File: config.mk
export PLATFORM = ihp-sg13g2
export DESIGN_NAME = ifm_feed_ctrl
export DESIGN_NICKNAME = d
export VERILOG_FILES = /design/src/rtl/ifm_feed_ctrl.sv
export SDC_FILE = /design/constraint.sdc
export NUM_CORES = 1
export LEC_CHECK = 0
export ABC_AREA = 1
export BUFFER_PORTS_ARGS = -buffer_cell sg13g2_buf_2
export CORE_AREA = 22 22 341 344
export DETAILED_ROUTE_END_ITERATION = 12
export DIE_AREA = 0 0 363 366
export PLACE_DENSITY = 0.84
export SYNTH_ARGS = -nofsm -noshare
export SYNTH_HDL_FRONTEND = slang
export SYNTH_SLANG_ARGS = --single-unit
File: constraint.sdc
create_clock -name clk -period 2 [get_ports clk]
set_clock_uncertainty 0.2 [all_clocks]
set_input_delay 0.1 -clock clk [delete_from_list [all_inputs] [get_ports clk]]
set_output_delay 0.1 -clock clk [all_outputs]
set_load 0.03 [all_outputs]
File: src/rtl/ifm_feed_ctrl.sv
// Input feature-map feed controller: fetches AXIS words and hands them out one slice at a time.
// Zero-bubble refill when the last slice of a word is consumed in the same cycle as the next handshake.
module ifm_feed_ctrl #(
    parameter int unsigned INPUT_WIDTH  = 512,
    parameter int unsigned OUTPUT_WIDTH = 64,
    parameter int unsigned SLICES       = INPUT_WIDTH / OUTPUT_WIDTH,
    parameter int unsigned CNT_W        = 16,
    localparam int unsigned IDX_W       = (SLICES > 1) ? $clog2(SLICES) : 1
) (
    input  logic                   clk,
    input  logic                   rst_n,
    input  logic                   conv_start,
    input  logic [CNT_W-1:0]       num_words,
    input  logic [INPUT_WIDTH-1:0] s_axis_tdata,
    input  logic                   s_axis_tvalid,
    output logic                   s_axis_tready,
    input  logic                   cons_ready,
    output logic [INPUT_WIDTH-1:0] fm,
    output logic                   slice_valid,
    output logic [IDX_W-1:0]       slice_idx,
    output logic                   ifm_read,
    output logic                   init_word,
    output logic                   busy,
    output logic                   done
);

    localparam logic [1:0] IDLE   = 2'd0;
    localparam logic [1:0] FETCH  = 2'd1;
    localparam logic [1:0] STREAM = 2'd2;
    localparam logic [1:0] DONE   = 2'd3;

    localparam logic [IDX_W-1:0] LAST_IDX = IDX_W'(SLICES - 1);
    localparam logic [CNT_W-1:0] ONE_WORD = CNT_W'(1);

    logic [1:0]             state_q, state_d;
    logic [CNT_W-1:0]       words_left_q, words_left_d;
    logic                   first_q, first_d;
    logic [INPUT_WIDTH-1:0] fm_q, fm_d;
    logic [IDX_W-1:0]       slice_idx_q, slice_idx_d;

    logic last_slice;
    logic handshake;

    assign last_slice  = (slice_idx_q == LAST_IDX);
    assign slice_valid = (state_q == STREAM);
    assign ifm_read    = slice_valid & cons_ready;
    assign busy        = (state_q == FETCH) | (state_q == STREAM);
    assign done        = (state_q == DONE);
    assign fm          = fm_q;
    assign slice_idx   = slice_idx_q;

    // In STREAM the next word may only be accepted as the current last slice leaves.
    always_comb begin
        s_axis_tready = 1'b0;
        if (state_q == FETCH) begin
            s_axis_tready = 1'b1;
        end else if (state_q == STREAM) begin
            s_axis_tready = last_slice & cons_ready & (words_left_q > ONE_WORD);
        end
    end

    assign handshake = s_axis_tvalid & s_axis_tready;
    assign init_word = handshake & first_q;

    always_comb begin
        state_d      = state_q;
        words_left_d = words_left_q;
        first_d      = first_q;
        fm_d         = fm_q;
        slice_idx_d  = slice_idx_q;
        case (state_q)
            IDLE: begin
                if (conv_start) begin
                    if (num_words != '0) begin
                        state_d      = FETCH;
                        words_left_d = num_words;
                        first_d      = 1'b1;
                    end else begin
                        state_d = DONE;
                    end
                end
            end
            FETCH: begin
                if (handshake) begin
                    fm_d        = s_axis_tdata;
                    slice_idx_d = '0;
                    first_d     = 1'b0;
                    state_d     = STREAM;
                end
            end
            STREAM: begin
                if (ifm_read) begin
                    if (!last_slice) begin
                        slice_idx_d = slice_idx_q + IDX_W'(1);
                    end else begin
                        if (words_left_q != '0) begin
                            words_left_d = words_left_q - ONE_WORD;
                        end
                        slice_idx_d = '0;
                        if (words_left_q <= ONE_WORD) begin
                            state_d = DONE;
                        end else if (handshake) begin
                            fm_d    = s_axis_tdata;
                            first_d = 1'b0;
                        end else begin
                            state_d = FETCH;
                        end
                    end
                end
            end
            DONE: begin
                state_d = IDLE;
            end
            default: begin
                state_d = IDLE;
            end
        endcase
    end

    always_ff @(posedge clk) begin
        if (!rst_n) begin
            state_q      <= IDLE;
            words_left_q <= '0;
            first_q      <= 1'b0;
            fm_q         <= '0;
            slice_idx_q  <= '0;
        end else begin
            state_q      <= state_d;
            words_left_q <= words_left_d;
            first_q      <= first_d;
            fm_q         <= fm_d;
            slice_idx_q  <= slice_idx_d;
        end
    end

endmodule

File: ihp-sg13g2_excerpts/config.mk
# Excerpt of ihp-sg13g2/config.mk
# The design's config.mk overrides what is set with ?=.
export DONT_USE_CELLS += \
sg13g2_lgcp_1 \
sg13g2_sighold \
sg13g2_slgcp_1 \
sg13g2_dfrbp_2
export IO_PLACER_V ?= Metal2
export IO_PLACER_H ?= Metal3
export CORE_MARGIN ?= 17.5
export PLACE_DENSITY ?= 0.65
export MIN_ROUTING_LAYER    ?= Metal2
export MAX_ROUTING_LAYER    ?= Metal5
File: ihp-sg13g2_excerpts/tech.lef
# Excerpt of ihp-sg13g2/lef/sg13g2_tech.lef
LAYER Metal1
  TYPE ROUTING ;
  DIRECTION HORIZONTAL ;
  PITCH 0.42 ;
  WIDTH 0.16 ;
END Metal1
LAYER Metal2
  TYPE ROUTING ;
  DIRECTION VERTICAL ;
  PITCH 0.48 ;
  WIDTH 0.20 ;
END Metal2
LAYER Metal3
  TYPE ROUTING ;
  DIRECTION HORIZONTAL ;
  PITCH 0.42 ;
  WIDTH 0.20 ;
END Metal3
LAYER Metal4
  TYPE ROUTING ;
  DIRECTION VERTICAL ;
  PITCH 0.48 ;
  WIDTH 0.20 ;
END Metal4
LAYER Metal5
  TYPE ROUTING ;
  DIRECTION HORIZONTAL ;
  PITCH 0.42 ;
  WIDTH 0.20 ;
END Metal5
# Excerpt of ihp-sg13g2/lef/sg13g2_stdcell.lef
SITE CoreSite
  CLASS CORE ;
  SIZE 0.48 BY 3.78 ;
END CoreSite
File: ihp-sg13g2_excerpts/setRC.tcl
# Excerpt of ihp-sg13g2/setRC.tcl
# kohm/um and pF/um, for estimates until the routed wires are extracted.
set_layer_rc -layer Metal2 -resistance 2.53519E-03 -capacitance 1.69121E-04
set_layer_rc -layer Metal3 -resistance 1.54329E-03 -capacitance 1.82832E-04
set_layer_rc -layer Metal4 -resistance 6.31424E-04 -capacitance 1.66454E-04
set_layer_rc -layer Metal5 -resistance 6.84051E-04 -capacitance 8.57431E-05
set_wire_rc -signal -resistance 2.07259E-03 -capacitance 1.73072E-04
set_wire_rc -clock -resistance 2.48603E-03 -capacitance 1.44812E-04
File: ihp-sg13g2_excerpts/cells.lib
/* Parts of the Liberty data used for synthesis and timing (excerpt, values as in the source).
   Cells: for some kinds of gate, the type with the most instances after synthesis of run 1. It also
   covers part of the worst setup path after layout of run 1. Some of that path's arcs have their
   delay table, with only the index points near the path's slews and loads. Of an arc's conditions,
   only those that set its delay on the path are kept. The other tables are samples, cut to their
   first index points. Other cells, attributes and tables are omitted. */
/* ihp-sg13g2/lib/sg13g2_stdcell_typ_1p20V_25C.lib */
library (sg13g2_stdcell_typ_1p20V_25C) {
  delay_model : table_lookup;
  capacitive_load_unit (1,pf);
  leakage_power_unit : "1pW";
  time_unit : "1ns";
  voltage_unit : "1V";
  input_threshold_pct_fall : 50;
  input_threshold_pct_rise : 50;
  nom_temperature : 25;
  nom_voltage : 1.2;
  output_threshold_pct_fall : 50;
  output_threshold_pct_rise : 50;
  slew_lower_threshold_pct_fall : 20;
  slew_lower_threshold_pct_rise : 20;
  slew_upper_threshold_pct_fall : 80;
  slew_upper_threshold_pct_rise : 80;
  operating_conditions (sg13g2_stdcell_typ_1p20V_25C) {
    process : 1;
    temperature : 25;
    voltage : 1.2;
  }
  lu_table_template (TIMING_DELAY_7x7ds1) {
    variable_1 : input_net_transition;
    variable_2 : total_output_net_capacitance;
  }
  power_lut_template (passive_POWER_7x1ds1) {
    variable_1 : input_transition_time;
  }
  cell (sg13g2_a21oi_1) {
    area : 9.072;
    cell_leakage_power : 114.477;
    pin (Y) {
      direction : "output";
      function : "!((A1*A2)+B1)";
      timing () {
        related_pin : "B1";
        timing_sense : negative_unate;
        timing_type : combinational;
        when : "(A1 * !A2)";
        cell_fall (TIMING_DELAY_7x7ds1) {
          index_1 ("0.0186, 0.0966");
          index_2 ("0.001, 0.0234");
          values ( \
            "0.0222611, 0.0743531", \
            "0.0440485, 0.120523" \
          );
        }
      }
    }
    pin (A1) {
      direction : "input";
      capacitance : 0.00301392;
      rise_capacitance : 0.00298592;
      fall_capacitance : 0.00304192;
    }
    pin (A2) {
      direction : "input";
      capacitance : 0.00304949;
      rise_capacitance : 0.00309582;
      fall_capacitance : 0.00300316;
    }
    pin (B1) {
      direction : "input";
      capacitance : 0.00287829;
      rise_capacitance : 0.0029488;
      fall_capacitance : 0.00280779;
    }
  }
  cell (sg13g2_dfrbpq_1) {
    area : 48.9888;
    cell_leakage_power : 510.516;
    pin (Q) {
      direction : "output";
      function : "IQ";
    }
    pin (CLK) {
      direction : "input";
      capacitance : 0.00276968;
      rise_capacitance : 0.00296935;
      fall_capacitance : 0.00253673;
      internal_power () {
        rise_power (passive_POWER_7x1ds1) {
          index_1 ("0.0186, 0.0966");
          values ( \
            "0.0110468, 0.0106605" \
          );
        }
      }
    }
    pin (D) {
      direction : "input";
      capacitance : 0.00141962;
      rise_capacitance : 0.00140953;
      fall_capacitance : 0.00142972;
    }
    pin (RESET_B) {
      direction : "input";
      capacitance : 0.00508666;
      rise_capacitance : 0.00509659;
      fall_capacitance : 0.00507838;
    }
    ff (IQ,IQN) {
      clear : "RESET_B'";
      clocked_on : "CLK";
      next_state : "D";
    }
  }
  cell (sg13g2_dlygate4sd3_1) {
    area : 16.3296;
    pin (X) {
      direction : "output";
      function : "A";
      timing () {
        related_pin : "A";
        timing_sense : positive_unate;
        timing_type : combinational;
        cell_rise (TIMING_DELAY_7x7ds1) {
          index_1 ("0.0186, 0.0966");
          index_2 ("0.001, 0.0234");
          values ( \
            "0.345051, 0.422955", \
            "0.385669, 0.463611" \
          );
        }
      }
    }
    pin (A) {
      direction : "input";
      capacitance : 0.00150175;
      rise_capacitance : 0.00148316;
      fall_capacitance : 0.00152035;
    }
  }
  cell (sg13g2_inv_1) {
    area : 5.4432;
    cell_leakage_power : 63.0032;
    pin (Y) {
      direction : "output";
      function : "!(A)";
      timing () {
        related_pin : "A";
        timing_sense : negative_unate;
        timing_type : combinational;
        cell_fall (TIMING_DELAY_7x7ds1) {
          index_1 ("0.0186, 0.0966, 0.174");
          index_2 ("0.001, 0.0234, 0.039, 0.0648");
          values ( \
            "0.0198838, 0.0721482, 0.106608, 0.163526", \
            "0.0396842, 0.11785, 0.155482, 0.21366", \
            "0.0504068, 0.151895, 0.196172, 0.259858" \
          );
        }
      }
    }
    pin (A) {
      direction : "input";
      capacitance : 0.00286745;
      rise_capacitance : 0.0029192;
      fall_capacitance : 0.00281571;
    }
  }
  cell (sg13g2_nand2_2) {
    area : 10.8864;
    pin (Y) {
      direction : "output";
      function : "!(A*B)";
      timing () {
        related_pin : "A";
        timing_sense : negative_unate;
        timing_type : combinational;
        cell_rise (TIMING_DELAY_7x7ds1) {
          index_1 ("0.0186, 0.0966, 0.174");
          index_2 ("0.001, 0.0468, 0.078");
          values ( \
            "0.0204448, 0.0866931, 0.130066", \
            "0.0389719, 0.129352, 0.17423", \
            "0.0479238, 0.162963, 0.213153" \
          );
        }
      }
    }
    pin (A) {
      direction : "input";
      capacitance : 0.00559162;
      rise_capacitance : 0.00568422;
      fall_capacitance : 0.00549903;
    }
    pin (B) {
      direction : "input";
      capacitance : 0.00571313;
      rise_capacitance : 0.00595231;
      fall_capacitance : 0.00547395;
    }
  }
  cell (sg13g2_nor4_2) {
    area : 21.7728;
    pin (Y) {
      direction : "output";
      function : "!(A+B+C+D)";
      timing () {
        related_pin : "B";
        timing_sense : negative_unate;
        timing_type : combinational;
        cell_rise (TIMING_DELAY_7x7ds1) {
          index_1 ("0.0186, 0.0966, 0.174");
          index_2 ("0.001, 0.0468, 0.078");
          values ( \
            "0.106402, 0.381209, 0.565723", \
            "0.131772, 0.407908, 0.592791", \
            "0.148284, 0.429142, 0.614416" \
          );
        }
      }
    }
    pin (A) {
      direction : "input";
      capacitance : 0.00575888;
      rise_capacitance : 0.00569235;
      fall_capacitance : 0.0058254;
    }
    pin (B) {
      direction : "input";
      capacitance : 0.00571716;
      rise_capacitance : 0.00569981;
      fall_capacitance : 0.0057345;
    }
    pin (C) {
      direction : "input";
      capacitance : 0.00567206;
      rise_capacitance : 0.00570015;
      fall_capacitance : 0.00564397;
    }
    pin (D) {
      direction : "input";
      capacitance : 0.00553397;
      rise_capacitance : 0.00571868;
      fall_capacitance : 0.00534926;
    }
  }
  cell (sg13g2_o21ai_1) {
    area : 9.072;
    cell_leakage_power : 126.64;
    pin (Y) {
      direction : "output";
      function : "!((A1+A2)*B1)";
      timing () {
        related_pin : "A2";
        timing_sense : negative_unate;
        timing_type : combinational;
        cell_rise (TIMING_DELAY_7x7ds1) {
          index_1 ("0.0186, 0.0966");
          index_2 ("0.001, 0.0234");
          values ( \
            "0.0584838, 0.216364", \
            "0.0878974, 0.251992" \
          );
        }
      }
    }
    pin (A1) {
      direction : "input";
      capacitance : 0.00337155;
      rise_capacitance : 0.00346418;
      fall_capacitance : 0.00327892;
    }
    pin (A2) {
      direction : "input";
      capacitance : 0.0033406;
      rise_capacitance : 0.00352754;
      fall_capacitance : 0.00315366;
    }
    pin (B1) {
      direction : "input";
      capacitance : 0.00320963;
      rise_capacitance : 0.00329962;
      fall_capacitance : 0.00311964;
    }
  }
}
# Yosys cells after proc, flatten, opt, wreduce, memory -nomap -nowiden
# Index checks and enable logic that the tools add are counted.
[totals]
ff_bits = 534
out_inout_bits = 521
in_bits = 533
[op_classes]
eq_ne = 12
bitwise_logic = 6
n_reduce_logical = 11
addsub = 2
muxes = 32
order_cmp = 2
[ops]
columns = ["op", "n"]
rows = [
  ["512-bit 2-to-1 mux", 4],
  ["512-bit one-hot mux with 2 select lines", 1],
  ["16-bit 2-to-1 mux", 5],
  ["16-bit one-hot mux with 2 select lines", 1],
  ["16-bit nonzero test", 2],
  ["16-bit by 1-bit greater-than comparator with 1-bit output, second input constant", 1],
  ["16-bit by 1-bit less-or-equal comparator with 1-bit output, second input constant", 1],
  ["16-bit by 1-bit subtractor with 16-bit output, second input constant", 1],
  ["2-bit 2-to-1 mux", 7],
  ["6-bit AND reduction", 2],
  ["3-bit 2-to-1 mux", 3],
  ["1-bit 2-to-1 mux", 8],
  ["2-bit inequality test, second input constant", 4],
  ["2-bit one-hot mux with 4 select lines", 1],
  ["2-bit by 1-bit inequality test with 1-bit output, second input constant", 3],
  ["3-bit one-hot mux with 2 select lines", 1],
  ["1-bit AND", 5],
  ["5-bit AND reduction", 1],
  ["2-bit equality test, second input constant", 2],
  ["4-bit AND reduction", 1],
  ["2-bit nonzero test", 2],
  ["3-bit by 1-bit adder with 3-bit output, second input constant", 1],
  ["3-bit equality test, second input constant", 1],
  ["3-bit by 2-bit inequality test with 1-bit output, second input constant", 1],
  ["6 further kinds", 6],
]

# Depth between registers and ports, before layout
# Gate-level depths: netlist of run 1.
[depth]
ltp_word = 11
depth_mapped = 15
ltp_nobuf = 11

# Worst setup path after synthesis of run 1
# OpenSTA, ideal clock, no wires.
[synth_timing]
kind = "register to output"
start = "register slice_idx_q[0] (netlist: slice_idx[0])"
end = "output port init_word"
t_required_ns = 1.700
path_stages_with_launch = 12
arrival_time_ns = 1.353
path_buffers = 5
slack_ns = 0.347
path_cell_list = "dfrbpq_1 -> buf_8 -> nand2_2 -> nor4_2 -> nand2_2 -> nand2_2 -> nand2_2 -> buf_8 -> buf_16 -> buf_16 -> buf_4 -> nor2b_1"
[synth_via]
elab_chain_cells = 7
[synth_rtl]
columns = ["element", "line_no", "source"]
rows = [
  ["start, declared", "39", "logic [IDX_W-1:0] slice_idx_q, slice_idx_d;"],
  ["start signal, assigned", "132", "slice_idx_q <= slice_idx_d;"],
  ["3-bit equality test", "44", "assign last_slice = (slice_idx_q == LAST_IDX);"],
  ["1-bit AND (2 in series)", "58", "s_axis_tready = last_slice & cons_ready & (words_left_q > ONE_WORD);"],
  ["1-bit 2-to-1 mux", "57", "end else if (state_q == STREAM) begin"],
  ["1-bit 2-to-1 mux", "55", "if (state_q == FETCH) begin"],
  ["via s_axis_tready", "16", "output logic s_axis_tready,"],
  ["1-bit AND", "62", "assign handshake = s_axis_tvalid & s_axis_tready;"],
  ["1-bit AND", "63", "assign init_word = handshake & first_q;"],
  ["end, declared", "22", "output logic init_word,"],
]
# The timed path passes the listed nets, and every way through them passes these cells.

# Final worst setup path of run 1
[layout_timing]
start = "input port cons_ready"
end = "register fm_q[471] (netlist: fm[471])"
[layout_via]
elab_chain_cells = 10
[layout_rtl]
columns = ["element", "line_no", "source"]
rows = [
  ["start, declared", "17", "input logic cons_ready,"],
  ["1-bit AND (2 in series)", "58", ""],
  ["1-bit 2-to-1 mux", "57", ""],
  ["1-bit 2-to-1 mux", "55", ""],
  ["1-bit AND", "62", ""],
  ["512-bit 2-to-1 mux (4 in series)", "n/a", ""],
  ["512-bit one-hot mux with 2 select lines", "n/a", ""],
  ["end signal, assigned", "131", "fm_q <= fm_d;"],
  ["end, declared", "38", "logic [INPUT_WIDTH-1:0] fm_q, fm_d;"],
]
# Several ways; a longest one is shown, not always the timed one. The select of a mux whose other input is x is not followed.
# A chain may end at the register's enable or synchronous reset.

# The excerpt's cells in the synthesized netlist of run 1
[synth_cells_by_type]
columns = ["lib_cell", "n", "area_um2"]
rows = [
  ["dfrbpq_1", 534, 26160.0],
  ["inv_1", 532, 2895.8],
  ["o21ai_1", 531, 4817.2],
  ["a21oi_1", 365, 3311.3],
  ["nand2_2", 11, 119.8],
  ["nor4_2", 1, 21.8],
  ["other types (24)", 487, 7413.6],
  ["all cells", 2461, 44739.5],
]

# Cell delays on the worst setup path of the routed design of run 1
# Loads are pin plus wire capacitance. Wire resistance can move a delay away from a plain table lookup.
[layout_launch]
kind = "input to register"
input_arrival_ns = 0.1000
[layout_arcs]
columns = ["lib_cell", "arc", "edge_in_out", "wire_delay_in_ns", "input_slew_ns", "load_pF", "cell_delay_ns"]
rows = [
  ["dlygate4sd3_1", "A->X", "rise->rise", 0.0000, 0.0001, 0.0103, 0.3678],
  ["buf_2", "A->X", "rise->rise", 0.0002, 0.0610, 0.0070, 0.0856],
  ["inv_1", "A->Y", "rise->fall", 0.0001, 0.0276, 0.0257, 0.0820],
  ["nor4_2", "B->Y", "fall->rise", 0.0010, 0.0833, 0.0110, 0.1877],
  ["nand2_2", "A->Y", "rise->fall", 0.0002, 0.1511, 0.0101, 0.0842],
  ["nand2_2", "A->Y", "fall->rise", 0.0002, 0.0615, 0.0156, 0.0558],
  ["nand2_2", "A->Y", "rise->fall", 0.0003, 0.0534, 0.0171, 0.0755],
  ["buf_8", "A->X", "fall->fall", 0.0004, 0.0655, 0.0300, 0.0955],
  ["buf_16", "A->X", "fall->fall", 0.0009, 0.0276, 0.0334, 0.0731],
  ["buf_16", "A->X", "fall->fall", 0.0006, 0.0223, 0.0662, 0.0752],
  ["buf_16", "A->X", "fall->fall", 0.0047, 0.0286, 0.0336, 0.0736],
  ["buf_1", "A->X", "fall->fall", 0.0002, 0.0224, 0.0200, 0.1008],
  ["o21ai_1", "A2->Y", "fall->rise", 0.0003, 0.0698, 0.0050, 0.1069],
  ["dlygate4sd3_1", "A->X", "rise->rise", 0.0001, 0.0900, 0.0081, 0.4068],
  ["a21oi_1", "B1->Y", "rise->fall", 0.0001, 0.0524, 0.0066, 0.0474],
]
[layout_path_end]
arrival_time_ns = 2.0272
t_required_ns = 2.0231
slack_ns = -0.0041

==> flow_summary.json, run 1 <==
{
  "rr_startpoint": "words_left_q[1]",
  "drv_fanout": 1,
  "dr.first_iter.drc_count": 4090,
  "ctsLongestPathBuffers": 3,
  "synth_top_area_share_pct": 58.5,
  "slew_viol_final": 0,
  "ios": 1054,
  "syn_area_um2": 44700,
  "slew_headroom_pct": 86.5,
  "wl_per_cell_um": 41.6,
  "max_freq_ghz": 0.499,
  "htreeDepth": 4,
  "rsz0062_at_grt": "true",
  "violations": "max-fanout violations, negative setup slack",
  "yosysSeqAreaShare_pct": 58.5,
  "port-buffer-count": 1053,
  "grt_max_degree": 17,
  "fillers": 3787,
  "grt_overflow_total": 0,
  "synth_ff_type": "dfrbpq_1",
  "netlist.top_cell.by_area": "dfrbpq_1",
  "drc": 0,
  "timing.rr.end": "fm[471]",
  "status": "finished, violations left",
  "min_to": "fm[448]",
  "reg2reg_depth": 15,
  "final_layout_size_suffix_gt1_share_pct": 30.6,
  "hold_violations": 0,
  "yosysWarnings": 1,
  "first_pass_iters": 5,
  "cts_buffers": 84,
  "root_buffer": "buf_16",
  "max_cap_viol_count": 0,
  "layout_min_cycle_time_ns": 2.00,
  "worst_pin_slew_ns": 0.339,
  "synth_cell_types": 30,
  "hold_slack_ns": 0.0869,
  "ant_nets": 0,
  "num_rows": 85,
  "core_um2": 102000,
  "viasPerCell": 6.45,
  "gp_congestion": 0.738,
  "seqPwrFrac_pct": 46.1,
  "clkTransAtPathRegs_ns": 0.03,
  "clockPowerShare_pct": 26.5,
  "synth.area.top_cells": "dfrbpq_1 58%, o21ai_1 11%, a21oi_1 7.4%",
  "num_tap_cells": 0,
  "pwr-share-comb_pct": 27.4,
  "total_power_mw": 41.2,
  "criticalPathCategory": "primary input to flop",
  "finalCritPeriodShare_pct": 100,
  "cts_tree": "done",
  "metal3_usage_pct": 24.1,
  "cp_data_required_time_ns": 2.02,
  "grt_antenna_before_repair": 2,
  "ir_worst_vdd_v": 0.0127,
  "min-delay-start": "fm[448]",
  "fin_ws_ns": -0.00407,
  "fp.dieH_um": 366,
  "worstPathArrival_ns": 2.03,
  "p_per_area_nw_per_um2": 582,
  "syn_inst": 2461,
  "die_x_um": 363,
  "grt_pass1_wl_mm": 259,
  "grt_usage_pct": 18.1,
  "detailed_place_hpwl_mm": 116,
  "p_leak_nw": 2800,
  "clk_latency_ns": 0.35,
  "switchingPower_mw": 12.5,
  "finalWirelength_mm": 201,
  "grt-busiest-layer": "Metal2",
  "crit_start": "cons_ready",
  "grt_pass1_vias": 27900,
  "crit_path_end_kind": "flop",
  "ys_seq_elements": 534,
  "internal-power_mw": 28.7,
  "metal2_usage_pct": 45.8,
  "tns_ns": -0.00407,
  "vias": 31100,
  "syn_avg_cell_area_um2": 18.2,
  "insertedDiodeCount": 0,
  "rrSetupSlack_ns": 0.01,
  "setup_viol": 1,
  "swShare_pct": 30.3,
  "cp_max_fo": 5,
  "hp-class": "flop to flop",
  "area_growth_pct": 58.2,
  "holdPathStages": 2,
  "numClockSinks": 534,
  "fin_nets": 5348,
  "pre_cts_slack_ns": -0.0893,
  "start_util_pct": 43.7,
  "use_metal4_pct": 5.32,
  "cp-start-kind": "primary input",
  "dieArea_um2": 133000
}
-- layout make-up --
type | count | area (um^2) | area share, %
Inverter | 535 | 2940 | 4.16
Clock buffer | 97 | 4400 | 6.21
Tie cell | 534 | 3880 | 5.47
Timing Repair Buffer | 1928 | 21600 | 30.5
Sequential cell | 534 | 26200 | 37.0
Multi-Input combinational cell | 1198 | 11800 | 16.7
Clock inverter | 1 | 7.26 | 0.0103
-- metrics by stage --
stage	area (um^2)	utilization [%]	cells
2_1_floorplan	48600	-	2994
3_3_place_gp	57000	55.6	4170
3_5_place_dp	57000	55.7	4174
4_1_cts	70200	68.6	4812
5_1_grt	70800	69.1	4827
6_report	70800	69.1	4827
-- how the worst max path moves through the flow --
stage	to	slack (ns)	cells after the start
after floorplan	init_word	0.35	11
after global placement	fm[345]	0.27	13
after detailed placement	fm[476]	-0.09	15
after CTS	init_word	0.001	14
after global routing	init_word	-0.13	13
final	fm[471]	-0.004	15
-- Yosys cell counts, types with 10 or more instances --
cell,count
a21oi_1,365
a21oi_2,172
buf_1,56
buf_16,25
buf_4,27
buf_8,79
dfrbpq_1,534
inv_1,532
nand2_1,42
nand2_2,11
nand3_1,17
nor2_1,24
nor2_2,10
o21ai_1,531
-- placed cells by master (no fill, tap or decap), drive strengths merged, types with 17 or more instances in the layout --
cell         netlist  routed
dlygate4sd3        0     538
dfrbpq           534     534
inv              535     536
nand3             17      17
o21ai            531     531
tiehi              1     534
nor2              34      34
a21oi            537     537
nand2             53      53
buf              193    1487
-- logic make-up (layout without fill, tap and decap cells) --
family,count (synthesis),in the layout,share of synthesized area [%]
buffers and inverters,728,2561,15.2
AOI/OAI and AO/OA,1070,1070,23.8
xor gates and xnor gates,5,5,0.162
DFF,534,534,58.5
and+or+nand+nor,123,123,2.36
other,1,534,0.0162
-- timing repair --
item                                   4_1_cts  5_1_grt
setup endpoints to repair                   20      219
pin swaps                                    4        7
hold buffers                               534        4
gates resized for setup                     15       76
endpoints found under the hold margin      534        4
setup buffers                                6       11
-- power by group through the flow --
stage / sequential (mW) / clock, mW / combinational (mW)
floorplan: 20.5 / 0 / 4.80
global placement: 18.7 / 0 / 9.02
detailed placement: 18.8 / 0 / 9.22
CTS: 18.7 / 10.5 / 10.0
global route: 19.1 / 11.2 / 11.8
finish: 19.0 / 10.9 / 11.3
-- critical path: stages --
cell           delay [ns]
dlygate4sd3_1        0.37
buf_2                0.09
inv_1                0.08
nor4_2               0.19
nand2_2              0.08
nand2_2              0.06
nand2_2              0.08
buf_8                0.10
buf_16               0.07
buf_16               0.08
buf_16               0.07
buf_1                0.10
o21ai_1              0.11
dlygate4sd3_1        0.41
a21oi_1              0.05
-- registers in the layout (all words and copies together) (netlist names) --
name          flops
words_left_q     16
state_q           2
slice_idx         3
first_q           1
fm              512
-- per-layer routing --
metal / wire length, um / part of all wire (%) / up-vias
Metal2: 89600 / 45 / 14800
Metal5: 1600 / 0.80 / -
Metal1: - / - / 12600
Metal4: 35500 / 18 / 163
Metal3: 74200 / 37 / 3554
Note: power is estimated with default switching activity, not from simulation.
==> inputs of run 2 (changes only) <==
BUFFER_PORTS_ARGS = not set   (was -buffer_cell sg13g2_buf_2)
CORE_AREA = 22 22 335 338   (was 22 22 341 344)
DIE_AREA = 0 0 357 360   (was 0 0 363 366)
DONT_BUFFER_PORTS = 1   (was not set)
HOLD_SLACK_MARGIN = 0.08   (was not set)
PLACE_DENSITY = 0.73   (was 0.84)
==> flow_summary.json, run 2 (synthesis gave the netlist of run 1 again) <==
{
  "ant_nets": 0,
  "fin_ws_ns": -0.388,
  "p_leak_nw": 2690,
  "dieArea_um2": 129000,
  "viasPerCell": 7.16,
  "metal4_length_mm": 37.0,
  "cts_tree": "done",
  "die_x_um": 357,
  "detailed_place_hpwl_mm": 103,
  "core_um2": 98000,
  "max_cap_viol_count": 0,
  "worstPathArrival_ns": 2.40,
  "grt_pass1_wl_mm": 219,
  "worst_pin_slew_ns": 0.870,
  "path_delay_family": "buffers and inverters",
  "hold_slack_ns": -0.0474,
  "violations": "negative hold slack, max-fanout violations, negative setup slack",
  "root_buffer": "buf_16",
  "wl_metal2_mm": 83.2,
  "crit_start": "num_words[11]",
  "criticalPathCategory": "primary input to flop",
  "cp-start-kind": "primary input",
  "timing.rr.end": "fm[15]",
  "cp_slowest_cell": "dlygate4sd3_1",
  "dr_wl_metal3_mm": 90.8,
  "ios": 1054,
  "critical_path.cell_chain": "dlygate4sd3_1 > dlygate4sd3_1 > nor2_1 > nand3_1 > nor2_1 > nand3_1 > nand2_2 > nor2_2 > o21ai_1 > a21oi_1 > dlygate4sd3_1",
  "grt_max_degree": 524,
  "ctsLongestPathBuffers": 3,
  "finalWirelength_mm": 218,
  "slew_viol_final": 0,
  "min-delay-start": "s_axis_tvalid",
  "gp_congestion": 0.719,
  "cp_max_fo": 5,
  "largest_reg_flops": 512,
  "status": "finished, violations left",
  "max_stage_delay_ns": 0.47,
  "dr.first_iter.drc_count": 4850,
  "slew_headroom_pct": 65.3,
  "fin_nets": 4752,
  "final_layout_size_suffix_gt1_share_pct": 9.24,
  "fp.dieH_um": 360,
  "numClockSinks": 534,
  "grt_overflow_total": 0,
  "place_area_um2": 46700,
  "vias": 30300,
  "hp-class": "primary input to flop",
  "min_to": "fm[81]",
  "final_area_um2": 69500,
  "critPathBufInv": 3,
  "first_pass_iters": 5,
  "port-buffer-count": 0,
  "num_rows": 83,
  "cts_buffers": 84,
  "fillers": 3186,
  "start_util_pct": 45.6,
  "num_tap_cells": 0,
  "rr_startpoint": "words_left_q[6]",
  "insertedDiodeCount": 0,
  "cp_data_required_time_ns": 2.01,
  "clk_latency_ns": 0.34,
  "layout_min_cycle_time_ns": 2.39,
  "wl_per_cell_um": 51.4,
  "ir_worst_vdd_v": 0.0104,
  "total_power_mw": 40.9,
  "hold_violations": 5,
  "holdPathStages": 4,
  "drc": 0,
  "drv_fanout": 9,
  "reg2reg_depth": 13,
  "layout_common_cells": "1081 x dlygate4sd3_1, 534 x tiehi, 532 x inv_1, 531 x o21ai_1, 528 x dfrbpq_1",
  "setup_viol": 77,
  "rsz0062_at_grt": "true",
  "grt_usage_pct": 15.6,
  "area_growth_pct": 55.2,
  "grt_antenna_before_repair": 6,
  "final_common_cell": "dlygate4sd3_1",
  "max_freq_ghz": 0.419,
  "clkTransAtPathRegs_ns": 0.03,
  "p_per_area_nw_per_um2": 588,
  "worst_path_most_repeated_cell": "dlygate4sd3_1",
  "grt_pass1_vias": 22600,
  "finalCritPeriodShare_pct": 119,
  "rrSetupSlack_ns": -0.14,
  "htreeDepth": 4,
  "crit_path_end_kind": "flop"
}
## run 2: cell types whose count changed in the layout (fill, tap and decap cells not counted), moves of 7 or more
cell and change:
dlygate4sd2_1 +8, buf_1 -74, a21oi_1 +7, a21oi_2 -7, dlygate4sd3_1 +543, buf_2 -1073
## run 2: worst register-to-register path, stage by stage, from the launching register on
cell and delay, ns:
dfrbpq_1 0.22, nor2_2 0.09, nand2_2 0.07, nor2_2 0.08, nand2_2 0.09, nand2_2 0.06
nand2_2 0.06, nand2_2 0.07, buf_8 0.11, buf_4 0.13, buf_2 0.16, o21ai_1 0.13
a21oi_1 0.12, dlygate4sd3_1 0.43
## run 2: routing by layer
metal   GRT usage, %  vias to the layer above  share of wire, %
Metal3          25.3                     3966                42
Metal1             -                    11400                 -
Metal4          1.79                      539                17
Metal2          36.2                    14500                38
Metal5         0.151                        -               3.0
## run 2: final cells by class
type	instances	area, um^2	share of cell area [%]
Timing Repair Buffer	1332	20300	29.2
Tie cell	534	3880	5.58
Clock inverter	1	7.26	0.0104
Inverter	535	2940	4.23
Clock buffer	97	4400	6.33
Multi-Input combinational cell	1198	11800	17.0
Sequential cell	534	26200	37.7
## run 2: per-stage QoR
step / setup WS [ns] / cells / util, % / setup TNS [ns]
after floorplan: 0.347 / 2994 / - / 0
after global placement: 0.178 / 3033 / 47.7 / 0
after detailed placement: 0.157 / 3034 / 47.7 / 0
after CTS: 0.00483 / 3759 / 62.6 / 0
after global routing: -0.379 / 4231 / 70.8 / -17.08
final: -0.388 / 4231 / 70.8 / -5.44
## run 2: repair_timing
| action | 4_1_cts | 5_1_grt |
|---|---|---|
| gates resized for setup | 0 | 66 |
| hold buffers | 627 | 551 |
| setup endpoints to repair | 0 | 198 |
| setup buffers | 0 | 3 |
| hold endpoints to repair | 534 | 500 |
## run 2: report_power, final
| group | total, mW | switching, mW | internal, mW |
|---|---|---|---|
| combinational | 8.09 | 4.72 | 3.37 |
| sequential | 21.9 | 4.09 | 17.8 |
| clock | 10.9 | 3.83 | 7.05 |
## run 2: worst max-delay path by stage
stage	end	slack, ns	cells past startpoint
after floorplan	init_word	0.35	11
after global placement	fm[180]	0.18	13
after detailed placement	fm[94]	0.16	13
after CTS	fm[503]	0.005	14
after global routing	fm[201]	-0.38	10
final	words_left_q[0]	-0.39	11
==> inputs of run 3 (changes only) <==
CORE_AREA = 22 22 341 344   (was 22 22 335 338)
DIE_AREA = 0 0 363 366   (was 0 0 357 360)
PLACE_DENSITY = 0.71   (was 0.73)
clock period = 2.75 ns   (was 2 ns; I/O delays follow)
==> flow_summary.json, run 3 (synthesis gave the netlist of run 1 again) <==
{
  "hold_slack_ns": -0.172,
  "finalCritPeriodShare_pct": 97.3,
  "grt_pass1_wl_mm": 201,
  "internal-power_mw": 20.4,
  "pwr-share-comb_pct": 18.0,
  "ios": 1054,
  "core_um2": 102000,
  "switchingPower_mw": 8.29,
  "reg2reg_depth": 15,
  "max_cap_viol_count": 0,
  "layout_common_cells": "974 x dlygate4sd3_1, 534 x tiehi, 533 x dfrbpq_1, 532 x inv_1, 531 x o21ai_1",
  "drc": 0,
  "vias": 26800,
  "wl_per_cell_um": 44.4,
  "layout_min_cycle_time_ns": 2.68,
  "timing.rr.end": "fm[193]",
  "cts_setup_buffers": 0,
  "fillers": 3960,
  "die_x_um": 363,
  "num_tap_cells": 0,
  "rsz0062_at_grt": "true",
  "ctsLongestPathBuffers": 3,
  "viasPerCell": 6.58,
  "metal4_length_mm": 23.4,
  "cp_max_fo": 8,
  "grt_pass1_vias": 21800,
  "drv_fanout": 1,
  "finalWirelength_mm": 181,
  "largest_reg_flops": 512,
  "final_common_cell": "dlygate4sd3_1",
  "worst_pin_slew_ns": 0.704,
  "cp-start-kind": "flop",
  "p_leak_nw": 3030,
  "cts_tree": "done",
  "start_util_pct": 43.7,
  "grt_max_degree": 524,
  "crit_start": "words_left_q[2]",
  "seqPwrFrac_pct": 55.0,
  "rr_startpoint": "words_left_q[2]",
  "ant_nets": 0,
  "gp_congestion": 0.725,
  "cts_buffers": 84,
  "place_inst": 2996,
  "highest_layer": "Metal5",
  "crit_path_end_kind": "flop",
  "max_freq_ghz": 0.374,
  "port-buffer-count": 0,
  "setup_viol": 0,
  "numClockSinks": 534,
  "worstPathArrival_ns": 2.68,
  "fp.dieH_um": 366,
  "final_layout_size_suffix_gt1_share_pct": 7.99,
  "clk_latency_ns": 0.35,
  "hp-class": "primary input to flop",
  "rrSetupSlack_ns": 0.07,
  "grt_overflow_total": 0,
  "criticalPathCategory": "flop to flop",
  "htreeDepth": 4,
  "violations": "negative hold slack, max-fanout violations",
  "ir_worst_vdd_v": 0.00499,
  "fin_nets": 4589,
  "detailed_place_hpwl_mm": 102,
  "dr_wl_metal3_mm": 71.5,
  "regArea_um2": 26200,
  "dieArea_um2": 133000,
  "first_pass_iters": 5,
  "slew_viol_final": 0,
  "p_per_area_nw_per_um2": 430,
  "grt_usage_pct": 13.9,
  "cp_data_required_time_ns": 2.75,
  "wl_metal2_mm": 84.2,
  "cp-endpoint": "fm[193]",
  "multi_input_area_um2": 11800,
  "clkTransAtPathRegs_ns": 0.03,
  "dr.first_iter.drc_count": 3191,
  "clockPowerShare_pct": 27.1,
  "slew_headroom_pct": 71.9,
  "status": "finished, violations left",
  "root_buffer": "buf_16",
  "swShare_pct": 28.9,
  "stdcell_count": 4076,
  "grt_antenna_before_repair": 1,
  "num_rows": 85,
  "hold_violations": 53,
  "area_growth_pct": 49.0
}
==> run 3: cell types whose count changed in the layout (fill, tap and decap cells not counted), moves of 2 or more <==
cell	delta
dlygate4sd3_1	-107
buf_2	-27
buf_8	-12
buf_4	-10
antennanp	+8
buf_1	+8
dlygate4sd2_1	-8
buf_16	-7
dfrbpq_1	+5
dfrbpq_2	-5
nor2_1	+2
nor2_2	-2
==> run 3: power groups by stage <==
stage	clock network, mW	registers [mW]	logic [mW]
after floorplan	0	14.9	3.49
final	7.75	15.8	5.15
after global routing	8.01	15.8	5.53
after CTS	7.62	15.6	4.00
after global placement	0	15.7	3.02
after detailed placement	0	15.7	3.11
==> run 3: layout make-up <==
cell class	count	share of cell area (%)
timing repair buffer	1169	26.2
clock buffer	97	6.60
antenna	8	0.0653
sequential	534	39.2
clock inverter	1	0.0109
inverter	535	4.41
tie	534	5.81
multi-input combinational	1198	17.7
==> run 3: through the flow <==
step	power [mW]	util, %	TNS, ns	cell area [um^2]	setup WS (ns)
3_5_place_dp	18.8	45.2	0	46300	0.620
2_1_floorplan	18.4	-	0	48600	1.06
4_1_cts	27.2	59.4	0	60800	0.0195
3_3_place_gp	18.7	45.2	0	46300	0.681
6_report	28.7	65.1	0	66700	0.0733
5_1_grt	29.4	65.1	-0.640	66600	-0.107
==> run 3: how the worst min path moves through the flow <==
stage                                  from  endpoint  slack [ns]  depth (start not counted)
after floorplan           s_axis_tdata[466]   fm[466]        0.08                          2
after global placement    s_axis_tdata[138]   fm[138]        0.09                          2
after detailed placement  s_axis_tdata[138]   fm[138]        0.09                          2
after CTS                 s_axis_tdata[414]   fm[414]       -0.28                          2
after global routing                  rst_n   fm[294]        0.06                          2
final                                 rst_n   fm[294]       -0.17                          2
==> run 3: critical path: stages (launching register included) <==
cell and delay (ns):
dfrbpq_1 0.21, nor2_2 0.11, nand2_2 0.06, nor2_2 0.06, nand2_2 0.08, nand2_2 0.05
nand2_2 0.14, nand2_2 0.10, buf_8 0.12, buf_8 0.09, buf_1 0.14, buf_1 0.24
buf_1 0.27, o21ai_1 0.09, dlygate4sd3_1 0.45, a21oi_1 0.12
==> run 3: layer usage <==
layer,global-route usage [%],vias to the layer above
Metal5,0.159,-
Metal4,1.20,148
Metal3,21.4,2487
Metal2,34.5,13200
Metal1,-,11100
==> run 3: repair_timing <==
item,4_1_cts,5_1_grt
setup endpoints to repair,0,29
gates resized for setup,0,21
endpoints found under the hold margin,534,280
hold buffers,620,354
